--- src/rtl/wave_period_meter_if.sv ---
// wave_period_meter_if -- sample stream and measurement results of the wave
// period meter.
//   sample_en, wave     : qualified 8-bit offset-binary waveform samples
//   period              : last measured period in samples (CNT_W bits)
//   period_valid        : one-cycle pulse when period updates
//   locked              : a valid period is held and no timeout since
//   step_est            : recovered generator step select (period < 192)
//   timeout             : one-cycle pulse on loss of lock
// Modports: master drives samples and reads results; slave is the meter.
interface wave_period_meter_if #(
  parameter int unsigned CNT_W = 12
);
  logic             sample_en;
  logic [7:0]       wave;
  logic [CNT_W-1:0] period;
  logic             period_valid;
  logic             locked;
  logic             step_est;
  logic             timeout;

  modport master (
    output sample_en, wave,
    input  period, period_valid, locked, step_est, timeout
  );

  modport slave (
    input  sample_en, wave,
    output period, period_valid, locked, step_est, timeout
  );
endinterface

--- src/rtl/wave_period_meter.sv ---
// wave_period_meter -- measures the period, in samples, of the phase-accumulator
// sine generator output by timing rising midscale crossings with hysteresis.
// Ports:
//   clk  : clock, all logic on the rising edge
//   rst  : asynchronous active-low reset
//   bus  : wave_period_meter_if.slave (sample_en, wave in; period,
//          period_valid, locked, step_est, timeout out; all outputs registered)
// Parameters: HYST (hysteresis around 128), CNT_W (counter/period width),
//   TIMEOUT (samples without a rising event before lock is lost).
// Optional feature: define WPM_AVG_EN to report the average of the last four
// raw periods; without it the raw period is reported directly.
module wave_period_meter #(
  parameter int unsigned HYST    = 8,
  parameter int unsigned CNT_W   = 12,
  parameter int unsigned TIMEOUT = 600
) (
  input logic               clk,
  input logic               rst,
  wave_period_meter_if.slave bus
);
  localparam logic [7:0]       LO_TH   = 8'(128 - HYST);
  localparam logic [7:0]       HI_TH   = 8'(128 + HYST);
  localparam logic [CNT_W-1:0] TO_CNT  = CNT_W'(TIMEOUT);
  localparam logic [CNT_W-1:0] STEP_TH = CNT_W'(192);

  typedef enum logic {WAIT_LOW, WAIT_HIGH} state_t;

  state_t           state, state_nxt;
  logic             rise, to_hit;
  logic             armed;
  logic [CNT_W-1:0] cnt;
  logic [CNT_W-1:0] raw_period;
  logic [CNT_W-1:0] new_period;
  logic             new_valid;

  logic [CNT_W-1:0] period_r;
  logic             period_valid_r, locked_r, step_est_r, timeout_r;

  always_ff @(posedge clk or negedge rst) begin
    if (!rst) state <= WAIT_LOW;
    else      state <= state_nxt;
  end

  // Timeout is checked on the sample that finds cnt already at TIMEOUT, so an
  // edge arriving on that same sample still measures (period = TIMEOUT+1).
  always_comb begin
    state_nxt = state;
    rise      = 1'b0;
    to_hit    = 1'b0;
    if (bus.sample_en) begin
      case (state)
        WAIT_LOW:  if (bus.wave <= LO_TH) state_nxt = WAIT_HIGH;
        WAIT_HIGH: if (bus.wave >= HI_TH) begin
                     state_nxt = WAIT_LOW;
                     rise      = 1'b1;
                   end
        default:   state_nxt = WAIT_LOW;
      endcase
      if (!rise && armed && (cnt == TO_CNT)) begin
        to_hit    = 1'b1;
        state_nxt = WAIT_LOW;
      end
    end
  end

  assign raw_period = cnt + CNT_W'(1);

`ifdef WPM_AVG_EN
  logic [CNT_W-1:0] hist0, hist1, hist2;
  logic [1:0]       hist_n;
  logic [CNT_W+1:0] avg_sum;

  assign avg_sum    = (CNT_W+2)'(raw_period) + (CNT_W+2)'(hist0)
                    + (CNT_W+2)'(hist1) + (CNT_W+2)'(hist2);
  assign new_valid  = rise && armed && (hist_n == 2'd3);
  assign new_period = avg_sum[CNT_W+1:2];

  always_ff @(posedge clk or negedge rst) begin
    if (!rst) begin
      hist0  <= '0;
      hist1  <= '0;
      hist2  <= '0;
      hist_n <= '0;
    end else if (to_hit) begin
      hist_n <= '0;
    end else if (rise && armed) begin
      hist2 <= hist1;
      hist1 <= hist0;
      hist0 <= raw_period;
      if (hist_n != 2'd3) hist_n <= hist_n + 2'd1;
    end
  end
`else
  assign new_valid  = rise && armed;
  assign new_period = raw_period;
`endif

  always_ff @(posedge clk or negedge rst) begin
    if (!rst) begin
      armed          <= 1'b0;
      cnt            <= '0;
      period_r       <= '0;
      period_valid_r <= 1'b0;
      locked_r       <= 1'b0;
      step_est_r     <= 1'b0;
      timeout_r      <= 1'b0;
    end else begin
      period_valid_r <= 1'b0;
      timeout_r      <= 1'b0;
      if (to_hit) begin
        timeout_r <= 1'b1;
        locked_r  <= 1'b0;
        armed     <= 1'b0;
        cnt       <= '0;
      end else if (rise) begin
        armed <= 1'b1;
        cnt   <= '0;
        if (new_valid) begin
          period_r       <= new_period;
          period_valid_r <= 1'b1;
          locked_r       <= 1'b1;
          step_est_r     <= (new_period < STEP_TH);
        end
      end else if (bus.sample_en && armed) begin
        // cnt stays below TO_CNT here, so it cannot wrap
        cnt <= cnt + CNT_W'(1);
      end
    end
  end

  assign bus.period       = period_r;
  assign bus.period_valid = period_valid_r;
  assign bus.locked       = locked_r;
  assign bus.step_est     = step_est_r;
  assign bus.timeout      = timeout_r;
endmodule
--- src/flat_wrapper.sv ---
// flat-port wrapper written by rule: the top's interface ports become plain ports
module wave_period_meter_flat 
#(
  parameter int unsigned HYST    = 8,
  parameter int unsigned CNT_W   = 12,
  parameter int unsigned TIMEOUT = 600
)
  (clk, rst, bus_sample_en, bus_wave, bus_period, bus_period_valid, bus_locked, bus_step_est, bus_timeout);
  wave_period_meter_if #(.CNT_W(CNT_W)) bus_i ();
  input logic clk;
  input logic rst;
  input wire logic [$bits(bus_i.sample_en)-1:0] bus_sample_en;
  input wire logic [$bits(bus_i.wave)-1:0] bus_wave;
  output wire logic [$bits(bus_i.period)-1:0] bus_period;
  output wire logic [$bits(bus_i.period_valid)-1:0] bus_period_valid;
  output wire logic [$bits(bus_i.locked)-1:0] bus_locked;
  output wire logic [$bits(bus_i.step_est)-1:0] bus_step_est;
  output wire logic [$bits(bus_i.timeout)-1:0] bus_timeout;
  assign bus_i.sample_en = bus_sample_en;
  assign bus_i.wave = bus_wave;
  assign bus_period = bus_i.period;
  assign bus_period_valid = bus_i.period_valid;
  assign bus_locked = bus_i.locked;
  assign bus_step_est = bus_i.step_est;
  assign bus_timeout = bus_i.timeout;
  wave_period_meter #(.HYST(HYST), .CNT_W(CNT_W), .TIMEOUT(TIMEOUT)) u_core (.clk(clk), .rst(rst), .bus(bus_i));
endmodule
--- config.mk ---
export PLATFORM = ihp-sg13g2
export DESIGN_NAME = wave_period_meter_flat
export DESIGN_NICKNAME = d
export VERILOG_FILES = /design/src/rtl/wave_period_meter_if.sv /design/src/rtl/wave_period_meter.sv /design/src/flat_wrapper.sv
export SDC_FILE = /design/constraint.sdc
export NUM_CORES = 1
export LEC_CHECK = 0
export BUFFER_PORTS_ARGS = -buffer_cell sg13g2_buf_2
export CAP_MARGIN = 20
export CORE_MARGIN = 20
export CORE_UTILIZATION = 40
export DETAILED_ROUTE_END_ITERATION = 8
export PLACE_DENSITY_LB_ADDON = 0.08
export SYNTH_ARGS = -nofsm -noshare
export SYNTH_HDL_FRONTEND = slang
export SYNTH_SLANG_ARGS = --single-unit
--- constraint.sdc ---
create_clock -name clk -period 0.97 [get_ports clk]
set_input_delay 0.097 -clock clk [delete_from_list [all_inputs] [get_ports clk]]
set_output_delay 0.097 -clock clk [all_outputs]
set_load 0.03 [all_outputs]
# Word level (Yosys, flattened, before mapping)
# Index checks and enable logic that the tools add are counted.
# word_totals
register_bits	30
word_cells	47
inputBits	11
output_inout_bits	16
# op_classes
n_mux	22
eq_ne	1
reduce_logical	10
n_bitwise	2
n_addsub	1
magnitude_cmp	3
# ops
operator	count
$mux W12	3
$mux W1	18
$add A12 B1 Y12 const B	1
$eq A12 B10 Y1 const B	1
$lt A12 B8 Y1 const B	1
$ge A8 B8 Y1 const B	1
$le A8 B7 Y1 const B	1
$logic_and A1 B1 Y1	4
$reduce_bool A2 Y1	2
$reduce_and A3 Y1	1
$reduce_bool A3 Y1	1
$not A1 Y1	2
$pmux W1 S2	1
$reduce_and A2 Y1	1
$logic_not A1 Y1	1

# Longest topological paths before layout
# Gate-level depths: netlist (run 1).
# logic_depth
word_depth	11
mapped_depth	8

# Least setup slack after synthesis (run 1)
# Ideal clock, no wire load.
# synth_timing
path_type	register to register
start	register u_core.cnt[0]
end	register u_core.period_r[11] (netlist: u_core.bus.period[11])
synth_period_minus_slack_ps	1044
path_stages_with_launch	7
n_path_buf	2
setup_slack_ps	-74
arrival_ps	919
required_time_ps	845
setup_time_ps	125
cell_sequence	dfrbpq_1 -> buf_8 -> nand3_1 -> buf_4 -> nor4_1 -> xnor2_1 -> a21oi_1
# synth_between
elab_chain_len	6
word_cells_on_any_way	7
# synth_lines
element	line	rtl
start: declaration	wave_period_meter.sv:31	logic [CNT_W-1:0] cnt;
start signal: assignment	wave_period_meter.sv:126	cnt <= cnt + CNT_W'(1);
$eq A12 B10 Y1	wave_period_meter.sv:59	if (!rise && armed && (cnt == TO_CNT)) begin
$logic_and A1 B1 Y1	wave_period_meter.sv:59	
$mux W1	wave_period_meter.sv:59	
$mux W1	wave_period_meter.sv:50	if (bus.sample_en) begin
$not A1 Y1 (no source line)	n/a	
$reduce_and A3 Y1 (no source line)	n/a	
end signal: assignment	wave_period_meter.sv:119	period_r <= new_period;
end: declaration	wave_period_meter.sv:36	logic [CNT_W-1:0] period_r;
# Parallel ways exist; a longest one is shown, timed or not.
# A chain may end at the register's enable or synchronous reset.

# Worst setup path in the final report (run 1)
# layout_timing
start	register u_core.cnt[6]
end	register u_core.step_est_r (netlist: u_core.bus.step_est)
# layout_between
elab_chain_len	6
word_cells_on_any_way	8
# layout_lines
element	line	rtl
branches (longest 6 deep; another with $add A12 B1 Y12)	n/a	
end signal: assignment	wave_period_meter.sv:122	step_est_r <= (new_period < STEP_TH);
end: declaration	wave_period_meter.sv:37	logic period_valid_r, locked_r, step_est_r, timeout_r;
# Parallel ways; which one is timed is not known.

==> results of run 1 <==
critical path: cells and delay by family, from the launching register on:
kind,cells,cell delay (ps)
AOI/OAI and AO/OA,2,150
buffers and inverters,3,310
DFF,1,180
and+or+nand+nor,2,290
cell usage after synthesis, types with 5 or more instances:
| library cell | n |
|---|---|
| nand3_1 | 5 |
| o21ai_1 | 16 |
| inv_1 | 8 |
| a21o_1 | 6 |
| nand2_1 | 15 |
| nor3_1 | 5 |
| dfrbpq_1 | 30 |
| a21oi_1 | 15 |
| nor2_1 | 23 |
| xnor2_1 | 6 |
per-stage QoR:
step | power, uW | utilization, % | instance area [um^2]
CTS | 3680 | 56.8 | 3740
global placement | 2890 | 51.1 | 3370
floorplan | 2590 | - | 2800
finish | 3700 | 58.2 | 3830
global route | 3870 | 58.2 | 3830
detailed placement | 2910 | 51.1 | 3370
power by group through the flow:
stage	Clock [uW]	Sequential (uW)	Combinational, uW
floorplan	0	2310	278
global placement	0	2100	785
detailed placement	0	2110	799
CTS	656	2110	911
global route	707	2140	1030
finish	640	2110	947
metal layers:
metal   vias up  wire (um)  global-route usage (%)
Metal2      648       3270                    14.0
Metal3       13       2350                    8.16
Metal1      785          -                       -
Metal5        -          0                       0
Metal4        0         66                       0
registers in the layout, summed over array words and instances (netlist names):
signal                   count
u_core.armed                 1
u_core.bus.locked            1
u_core.bus.period           12
u_core.bus.period_valid      1
u_core.bus.step_est          1
u_core.bus.timeout           1
u_core.cnt                  12
u_core.state                 1
repair_timing:
item / 4_1_cts / 5_1_grt
pin swaps: 25 / 10
setup buffers: 12 / 4
hold buffers: 0 / 0
endpoints found under the setup margin: 25 / 28
gates resized for setup: 27 / 17
kinds of logic after synthesis:
group,synth area share (%)
mux,0.653
flops,52.9
xor+xnor,4.70
compound gates,15.0
buf+inv,6.21
simple gates,20.6
final cells by class:
class | count | area [um^2] | share of cell area, %
flip-flops and latches | 30 | 1480 | 38.5
multi-input cells | 120 | 1280 | 33.4
repair buffers | 93 | 884 | 23.0
clock buffers | 9 | 131 | 3.41
inverters | 9 | 50.8 | 1.33
clock inverters | 2 | 10.9 | 0.284
worst min-delay path by stage:
stage                                           startpoint                                to  slack [ps]  cells after the start
after floorplan                                        rst          u_core.armed$_DFFE_PN0P_         190                      0
after global placement    u_core.bus.period[0]$_DFFE_PN0P_  u_core.bus.period[0]$_DFFE_PN0P_         270                      2
after detailed placement     u_core.bus.locked$_DFFE_PN0P_     u_core.bus.locked$_DFFE_PN0P_         290                      2
after CTS                                              rst         u_core.cnt[6]$_DFFE_PN0P_         100                      1
after global routing                                   rst         u_core.cnt[6]$_DFFE_PN0P_          90                      1
final                                                  rst         u_core.cnt[6]$_DFFE_PN0P_         100                      1
==> results.py, run 1 <==
metrics = {
    "hold_path": {
        "hold_class": "primary input to asynchronous set/reset pin",
    },
    "global_routing": {
        "grt_pass1_wl_um": 9170,
        "antenna_found_initial": 0,
        "grt_pass1_vias": 1526,
        "track_usage_pct": 5.35,
        "overflow": 0,
        "grt_max_degree": 9,
    },
    "setup_path": {
        "max_stage_delay_ps": 180,
        "critPathLaunch": "u_core.cnt[6]$_DFFE_PN0P_",
        "endpoint": "u_core.bus.step_est$_DFFE_PN0P_",
        "end_kind": "flip-flop",
        "r2r_setup_slack_ps": -90,
        "path_cells": "buf_1 -> nand4_1 -> buf_4 -> nor4_2 -> buf_2 -> a22oi_1 -> a21oi_1",
        "r2r_cells": 7,
        "cp.required_ps": 1060,
        "cp-start-kind": "flip-flop",
        "crit_arrival_ps": 1150,
        "crit_type": "flip-flop to flip-flop",
        "cp_max_fo": 3,
        "reg2reg_from": "u_core.cnt[6]$_DFFE_PN0P_",
        "cp_slowest_cell": "dfrbpq_1",
        "regToRegEndpoint": "u_core.bus.step_est$_DFFE_PN0P_",
    },
    "finish": {
        "final_cell_mix": "buf_1, buf_2, dfrbpq_1",
        "syn_to_final_growth_pct": 38.0,
        "fillers": 365,
        "fin_cells": 263,
        "drive_above_1_share_pct": 35.0,
        "antenna_cells": 0,
        "layout_commonest_cell": "buf_1",
        "fin_nets": 274,
    },
    "detailed_routing": {
        "ant_nets": 0,
        "routed_via_density": 5.50,
        "num_vias": 1446,
        "drtIter0Drc": 93,
        "dr.pass1.iters": 4,
        "drc": 0,
        "drt-wirelength-per-cell_um": 21.6,
        "wirelength_um": 5690,
    },
    "yosys": {
        "synthFlopType": "dfrbpq_1",
        "yosys-top-cells-area": "dfrbpq_1, nor2_1, o21ai_1, a21oi_1, nand2_1",
        "yosysUniqueCellTypes": 27,
        "synth-seq-cells": 30,
        "syn_inst": 167,
        "netlist_area_um2": 2780,
        "yosysWarningCount": 1,
        "yosysTopAreaCell": "dfrbpq_1",
        "yosysSeqAreaShare_pct": 52.9,
        "syn_nets": 178,
        "syn_avg_cell_area_um2": 16.6,
        "synth_top_area_share_pct": 52.9,
    },
    "floorplan": {
        "dieHeight_um": 123,
        "fp.dieArea_um2": 15200,
        "die_w_um": 123,
        "nWellTaps": 0,
        "start_util_pct": 42.1,
        "row_count": 21,
        "io_pins": 27,
        "core_area_um2": 6590,
    },
    "placed_design": {
        "gp_congestion": 0.520,
        "dp_hpwl_um": 4210,
        "dp_slack_ps": -123,
        "io_buffer_count": 26,
        "dpl.cell_count": 238,
    },
    "pwr": {
        "pwr-share-comb_pct": 25.6,
        "switchingPower_uw": 913,
        "switching_share_pct": 24.7,
        "ir_drop_uv": 7080,
        "p_seq_share_pct": 57.1,
        "p_int_uw": 2790,
        "p_leak_uw": 0.196,
        "power_density_nw_per_um2": 965,
        "clock_power_share_pct": 17.3,
    },
    "clock_network": {
        "clockRootBuffer": "buf_4",
        "cts_buffers": 9,
        "clock_sinks": 30,
        "path_clk_slew_ps": 40,
        "htree_levels": 3,
        "cts_tree": "built",
        "clkLatencyLatePin_ps": 220,
        "clock_path_buffers": 2,
    },
    "timing": {
        "clock_skew_ps": 4.37,
        "drv_slew": 0,
        "holdWs_ps": 101,
        "max_slew_margin_pct": 90.5,
        "hold_viol_final": 0,
        "final.setup.tns_ps": -897,
        "rsz0062_at_grt": "yes",
        "timing.fmax_ghz": 0.946,
        "post-route-period-util_pct": 109,
        "worst_pin_slew_ps": 239,
        "drv_fanout": 0,
        "fin_ws_ps": -86.9,
        "finalSetupViolCount": 23,
        "fin_crit_ps": 1060,
    },
    "outcome": {
        "violations": "negative setup slack",
        "status": "finished, violations left",
    },
    "flow_run": {
        "drv_cap": 0,
    },
}
Note: power is estimated with default switching activity, not from simulation.
==> inputs of run 2 (changes only) <==
--- a/config.mk
+++ b/config.mk
@@ -10,6 +10,7 @@
 export CORE_MARGIN = 20
 export CORE_UTILIZATION = 40
 export DETAILED_ROUTE_END_ITERATION = 8
+export MAX_ROUTING_LAYER = Metal4
 export PLACE_DENSITY_LB_ADDON = 0.08
 export SYNTH_ARGS = -nofsm -noshare
 export SYNTH_HDL_FRONTEND = slang
==> constraint.sdc (replaced) <==
create_clock -name clk -period 0.9 [get_ports clk]
set_input_delay 0.09 -clock clk [delete_from_list [all_inputs] [get_ports clk]]
set_output_delay 0.09 -clock clk [all_outputs]
set_load 0.03 [all_outputs]
==> results.py, run 2 (synthesis gave the netlist of run 1 again) <==
metrics = {
    "outcome": {
        "status": "finished, violations left",
        "violations": "negative setup slack",
    },
    "detailed_routing": {
        "wirelength_um": 6050,
        "drtIter0Drc": 81,
        "routed_via_density": 5.62,
        "ant_nets": 0,
        "num_vias": 1501,
        "drc": 0,
        "drt-wirelength-per-cell_um": 22.7,
        "dr.pass1.iters": 4,
    },
    "timing": {
        "fin_ws_ps": -151,
        "holdWs_ps": 100,
        "drv_slew": 0,
        "clock_skew_ps": 6.07,
        "drv_fanout": 0,
        "worst_pin_slew_ps": 220,
        "max_slew_margin_pct": 91.2,
        "post-route-period-util_pct": 117,
        "timing.fmax_ghz": 0.951,
        "hold_viol_final": 0,
        "rsz0062_at_grt": "yes",
        "fin_crit_ps": 1050,
        "finalSetupViolCount": 29,
    },
    "flow_run": {
        "drv_cap": 0,
    },
    "setup_path": {
        "cp_common_cell": "buf_2",
        "path_cells": "nand3_1 -> nor4_2 -> buf_2 -> nand4_1 -> buf_2 -> nor2_2 -> a21oi_1",
        "critPathLaunch": "u_core.cnt[6]$_DFFE_PN0P_",
        "crit_type": "flip-flop to flip-flop",
        "cp_max_fo": 3,
        "cp_top_family": "simple AND/OR/NAND/NOR gates",
        "end_kind": "flip-flop",
        "cp.required_ps": 1010,
        "crit_arrival_ps": 1160,
        "r2r_cells": 7,
        "endpoint": "u_core.bus.locked$_DFFE_PN0P_",
        "path_buf_inv": 2,
        "regToRegEndpoint": "u_core.bus.locked$_DFFE_PN0P_",
        "max_stage_delay_ps": 200,
        "cp-start-kind": "flip-flop",
        "cp.depth": 7,
        "cp_slowest_cell": "dfrbpq_2",
        "reg2reg_from": "u_core.cnt[6]$_DFFE_PN0P_",
        "r2r_setup_slack_ps": -150,
    },
    "finish": {
        "layout_commonest_cell": "buf_1",
        "antenna_cells": 0,
        "drive_above_1_share_pct": 37.8,
        "final_cell_mix": "buf_1, buf_2, dfrbpq_1",
        "fin_nets": 273,
        "finish.utilization_pct": 59.6,
        "syn_to_final_growth_pct": 41.5,
    },
    "placed_design": {
        "dp_hpwl_um": 4340,
        "io_buffer_count": 26,
        "gp_congestion": 0.619,
    },
    "pwr": {
        "p_seq_share_pct": 56.6,
        "p_int_uw": 3050,
        "p_leak_uw": 0.188,
        "power_density_nw_per_um2": 1030,
        "switching_share_pct": 24.9,
        "clock_power_share_pct": 19.0,
        "ir_drop_uv": 9750,
        "pwr-share-comb_pct": 24.4,
        "switchingPower_uw": 1010,
    },
    "floorplan": {
        "start_util_pct": 42.1,
        "nWellTaps": 0,
        "core_area_um2": 6590,
        "dieHeight_um": 123,
        "io_pins": 27,
        "row_count": 21,
        "die_w_um": 123,
        "fp.dieArea_um2": 15200,
    },
    "global_routing": {
        "grt_pass1_wl_um": 9500,
        "antenna_found_initial": 0,
        "grt_max_degree": 9,
        "overflow": 0,
        "track_usage_pct": 7.92,
        "grt_pass1_vias": 1567,
    },
    "clock_network": {
        "clkLatencyLatePin_ps": 220,
        "htree_levels": 3,
        "cts_buffers": 9,
        "clock_path_buffers": 2,
        "clock_sinks": 30,
        "path_clk_slew_ps": 40,
        "cts_tree": "built",
        "clockRootBuffer": "buf_4",
    },
    "hold_path": {
        "hold_class": "primary input to asynchronous set/reset pin",
    },
}
==> run 2: cell types whose count changed in the layout (fill, tap and decap cells not counted), sizes merged <==
cell	before	now
buf	102	106
==> run 2: worst min-delay path by stage <==
stage | start | end | slack (ps) | depth (start not counted)
CTS | bus_sample_en | u_core.cnt[1]$_DFFE_PN0P_ | 90 | 3
global placement | u_core.bus.period[0]$_DFFE_PN0P_ | u_core.bus.period[0]$_DFFE_PN0P_ | 270 | 2
finish | rst | u_core.cnt[7]$_DFFE_PN0P_ | 100 | 1
global route | rst | u_core.cnt[7]$_DFFE_PN0P_ | 90 | 1
floorplan | rst | u_core.armed$_DFFE_PN0P_ | 190 | 0
detailed placement | u_core.bus.period[0]$_DFFE_PN0P_ | u_core.bus.period[0]$_DFFE_PN0P_ | 270 | 2
==> run 2: cell type report <==
type                            count  area [um^2]
Clock inverter                      2         10.9
Fill cell                         373         2660
Timing Repair Buffer               92          914
Clock buffer                       14          167
Sequential cell                    30         1480
Inverter                            9         54.4
Multi-Input combinational cell    120         1300
==> run 2: per-layer routing <==
| metal | global-route usage (%) | wire [um] |
|---|---|---|
| Metal3 | 8.41 | 2430 |
| Metal4 | 0.615 | 278 |
| Metal5 | - | 0 |
| Metal2 | 14.6 | 3350 |
==> run 2: what timing repair did <==
action / CTS / global route
cloned: 0 / 0
setup buffers: 6 / 8
hold buffers: 0 / 0
endpoints found under the setup margin: 27 / 29
gates resized for setup: 33 / 16
pin swaps: 17 / 9
==> run 2: per-stage QoR <==
stage          power, uW  setup slack (ps)  cells  setup TNS, ps  cell area [um^2]
2_1_floorplan       2810             -89.1    167          -1430              2840
3_3_place_gp        3130              -148    238          -2710              3410
3_5_place_dp        3150              -191    238          -3450              3410
4_1_cts             4030              -140    260          -2240              3780
5_1_grt             4270              -259    267          -5180              3930
6_report            4060              -151    267          -2790              3930
==> run 2: worst reg2reg max path: stages, from the launching register on <==
cell and delay, ps:
dfrbpq_2 200, nand3_1 130, nor4_2 120, buf_2 130
nand4_1 110, buf_2 120, nor2_2 80, a21oi_1 40
==> run 2: power groups by stage <==
stage | clock network (uW) | registers (uW) | logic, uW
6_report | 774 | 2300 | 990
5_1_grt | 863 | 2320 | 1080
3_5_place_dp | 0 | 2290 | 859
3_3_place_gp | 0 | 2280 | 850
4_1_cts | 791 | 2300 | 940
2_1_floorplan | 0 | 2500 | 316
==> inputs of run 3 (changes only) <==
--- a/config.mk
+++ b/config.mk
@@ -12,6 +12,7 @@
 export DETAILED_ROUTE_END_ITERATION = 8
 export MAX_ROUTING_LAYER = Metal4
 export PLACE_DENSITY_LB_ADDON = 0.08
+export SETUP_SLACK_MARGIN = 0.15
 export SYNTH_ARGS = -nofsm -noshare
 export SYNTH_HDL_FRONTEND = slang
 export SYNTH_SLANG_ARGS = --single-unit
==> results.py, run 3 (synthesis gave the netlist of run 1 again) <==
metrics = {
    "global_routing": {
        "use_metal2_pct": 13.7,
        "antenna_found_initial": 0,
        "overflow": 0,
        "grt_busiest_layer": "Metal2",
        "metal3_usage_pct": 7.86,
        "grt_max_degree": 9,
        "grt_pass1_vias": 1472,
        "grt_pass1_wl_um": 8740,
        "track_usage_pct": 7.26,
        "use_metal4_pct": 0,
    },
    "timing": {
        "drv_slew": 0,
        "finalSetupViolCount": 25,
        "clock_skew_ps": 7.19,
        "post-route-period-util_pct": 110,
        "timing.fmax_ghz": 1.01,
        "drv_fanout": 0,
        "worst_pin_slew_ps": 243,
        "fin_ws_ps": -89.4,
        "holdWs_ps": 79.9,
        "fin_crit_ps": 989,
        "rsz0062_at_grt": "yes",
        "max_slew_margin_pct": 90.3,
        "hold_viol_final": 0,
    },
    "detailed_routing": {
        "num_vias": 1426,
        "drt-wirelength-per-cell_um": 20.7,
        "drtIter0Drc": 65,
        "dr.pass1.iters": 4,
        "routed_via_density": 5.38,
        "wirelength_um": 5490,
        "ant_nets": 0,
        "drc": 0,
    },
    "setup_path": {
        "critPathLaunch": "u_core.cnt[1]$_DFFE_PN0P_",
        "cp_common_cell": "buf_1",
        "cp_max_fo": 7,
        "max_stage_delay_ps": 190,
        "r2r_cells": 7,
        "reg2reg_from": "u_core.cnt[1]$_DFFE_PN0P_",
        "r2r_setup_slack_ps": -90,
        "path_cells": "or2_1 -> nor4_2 -> buf_1 -> a21oi_2 -> buf_1 -> o21ai_1 -> nand2_1",
        "crit_arrival_ps": 1090,
        "crit_type": "flip-flop to flip-flop",
        "regToRegEndpoint": "u_core.cnt[3]$_DFFE_PN0P_",
        "cp.required_ps": 1000,
        "end_kind": "flip-flop",
        "cp_slowest_cell": "dfrbpq_2",
        "cp-start-kind": "flip-flop",
    },
    "placed_design": {
        "io_buffer_count": 26,
        "dp_hpwl_um": 4140,
        "gp_congestion": 0.621,
    },
    "finish": {
        "syn_to_final_growth_pct": 37.4,
        "antenna_cells": 0,
        "drive_above_1_share_pct": 34.0,
        "fin_nets": 271,
        "finish.utilization_pct": 57.9,
        "layout_commonest_cell": "buf_1",
        "final_cell_mix": "buf_1, buf_2, dfrbpq_1",
    },
    "clock_network": {
        "path_clk_slew_ps": 40,
        "clock_path_buffers": 2,
        "hold_buffers": 0,
        "clock_sinks": 30,
        "htree_levels": 3,
        "clkLatencyLatePin_ps": 220,
        "clockRootBuffer": "buf_4",
        "cts_buffers": 9,
        "cts_tree": "built",
    },
    "outcome": {
        "status": "finished, violations left",
        "violations": "negative setup slack",
    },
    "floorplan": {
        "row_count": 21,
        "start_util_pct": 42.1,
        "die_w_um": 123,
        "io_pins": 27,
        "fp.dieArea_um2": 15200,
        "nWellTaps": 0,
        "core_area_um2": 6590,
        "dieHeight_um": 123,
    },
    "hold_path": {
        "hold_class": "primary input to asynchronous set/reset pin",
    },
    "pwr": {
        "ir_drop_uv": 20300,
        "power_density_nw_per_um2": 1050,
        "p_leak_uw": 0.195,
    },
    "flow_run": {
        "drv_cap": 0,
    },
}
run 3: area by class of cell:
| cell class | count | area (um^2) |
|---|---|---|
| multi-input combinational | 120 | 1260 |
| inverter | 9 | 50.8 |
| clock inverter | 2 | 10.9 |
| fill | 373 | 2770 |
| sequential | 30 | 1480 |
| clock buffer | 14 | 167 |
| timing repair buffer | 90 | 842 |
run 3: worst max-delay path: cells and delay by family, from the launching register on:
family	cells	cell delay, ps
compound gates	2	170
buf+inv	2	210
simple gates	3	300
flops	1	190
run 3: worst max-delay path by stage:
stage                                 endpoint  slack (ps)
floorplan           u_core.cnt[10]$_DFFE_PN0P_         -90
global placement     u_core.cnt[4]$_DFFE_PN0P_        -160
detailed placement   u_core.cnt[7]$_DFFE_PN0P_        -190
CTS                 u_core.cnt[11]$_DFFE_PN0P_        -100
global route        u_core.cnt[10]$_DFFE_PN0P_        -170
finish               u_core.cnt[3]$_DFFE_PN0P_         -90
run 3: layer usage:
metal   wire [um]  part of all wire [%]  vias to the layer above
Metal1          -                     -                      789
Metal2       3060                    56                      620
Metal3       2330                    42                       17
Metal4        105                   1.9                        0
Metal5          0                     0                        -
run 3: power by group:
group          total [uW]  switching, uW  internal (uW)
Sequential           2300            113           2180
Combinational         933            531            402
Clock                 763            329            434
Total                3990            972           3020
run 3: repair_timing:
| item | 4_1_cts | 5_1_grt |
|---|---|---|
| setup endpoints to repair | 30 | 30 |
| pin swaps | 29 | 9 |
| setup buffers | 10 | 3 |
| gates resized for setup | 32 | 3 |
| hold endpoints to repair | 0 | 0 |
| cloned | 0 | 0 |
run 3: through the flow:
step / worst slack, ps / cells / cell area, um^2 / power, uW / setup TNS (ps)
6_report: -89.4 / 265 / 3820 / 3990 / -1520
2_1_floorplan: -89.1 / 167 / 2850 / 2810 / -1390
4_1_cts: -98.2 / 262 / 3750 / 4020 / -1810
3_3_place_gp: -162 / 236 / 3360 / 3120 / -2870
3_5_place_dp: -188 / 236 / 3360 / 3140 / -3410
5_1_grt: -173 / 265 / 3820 / 4190 / -3720
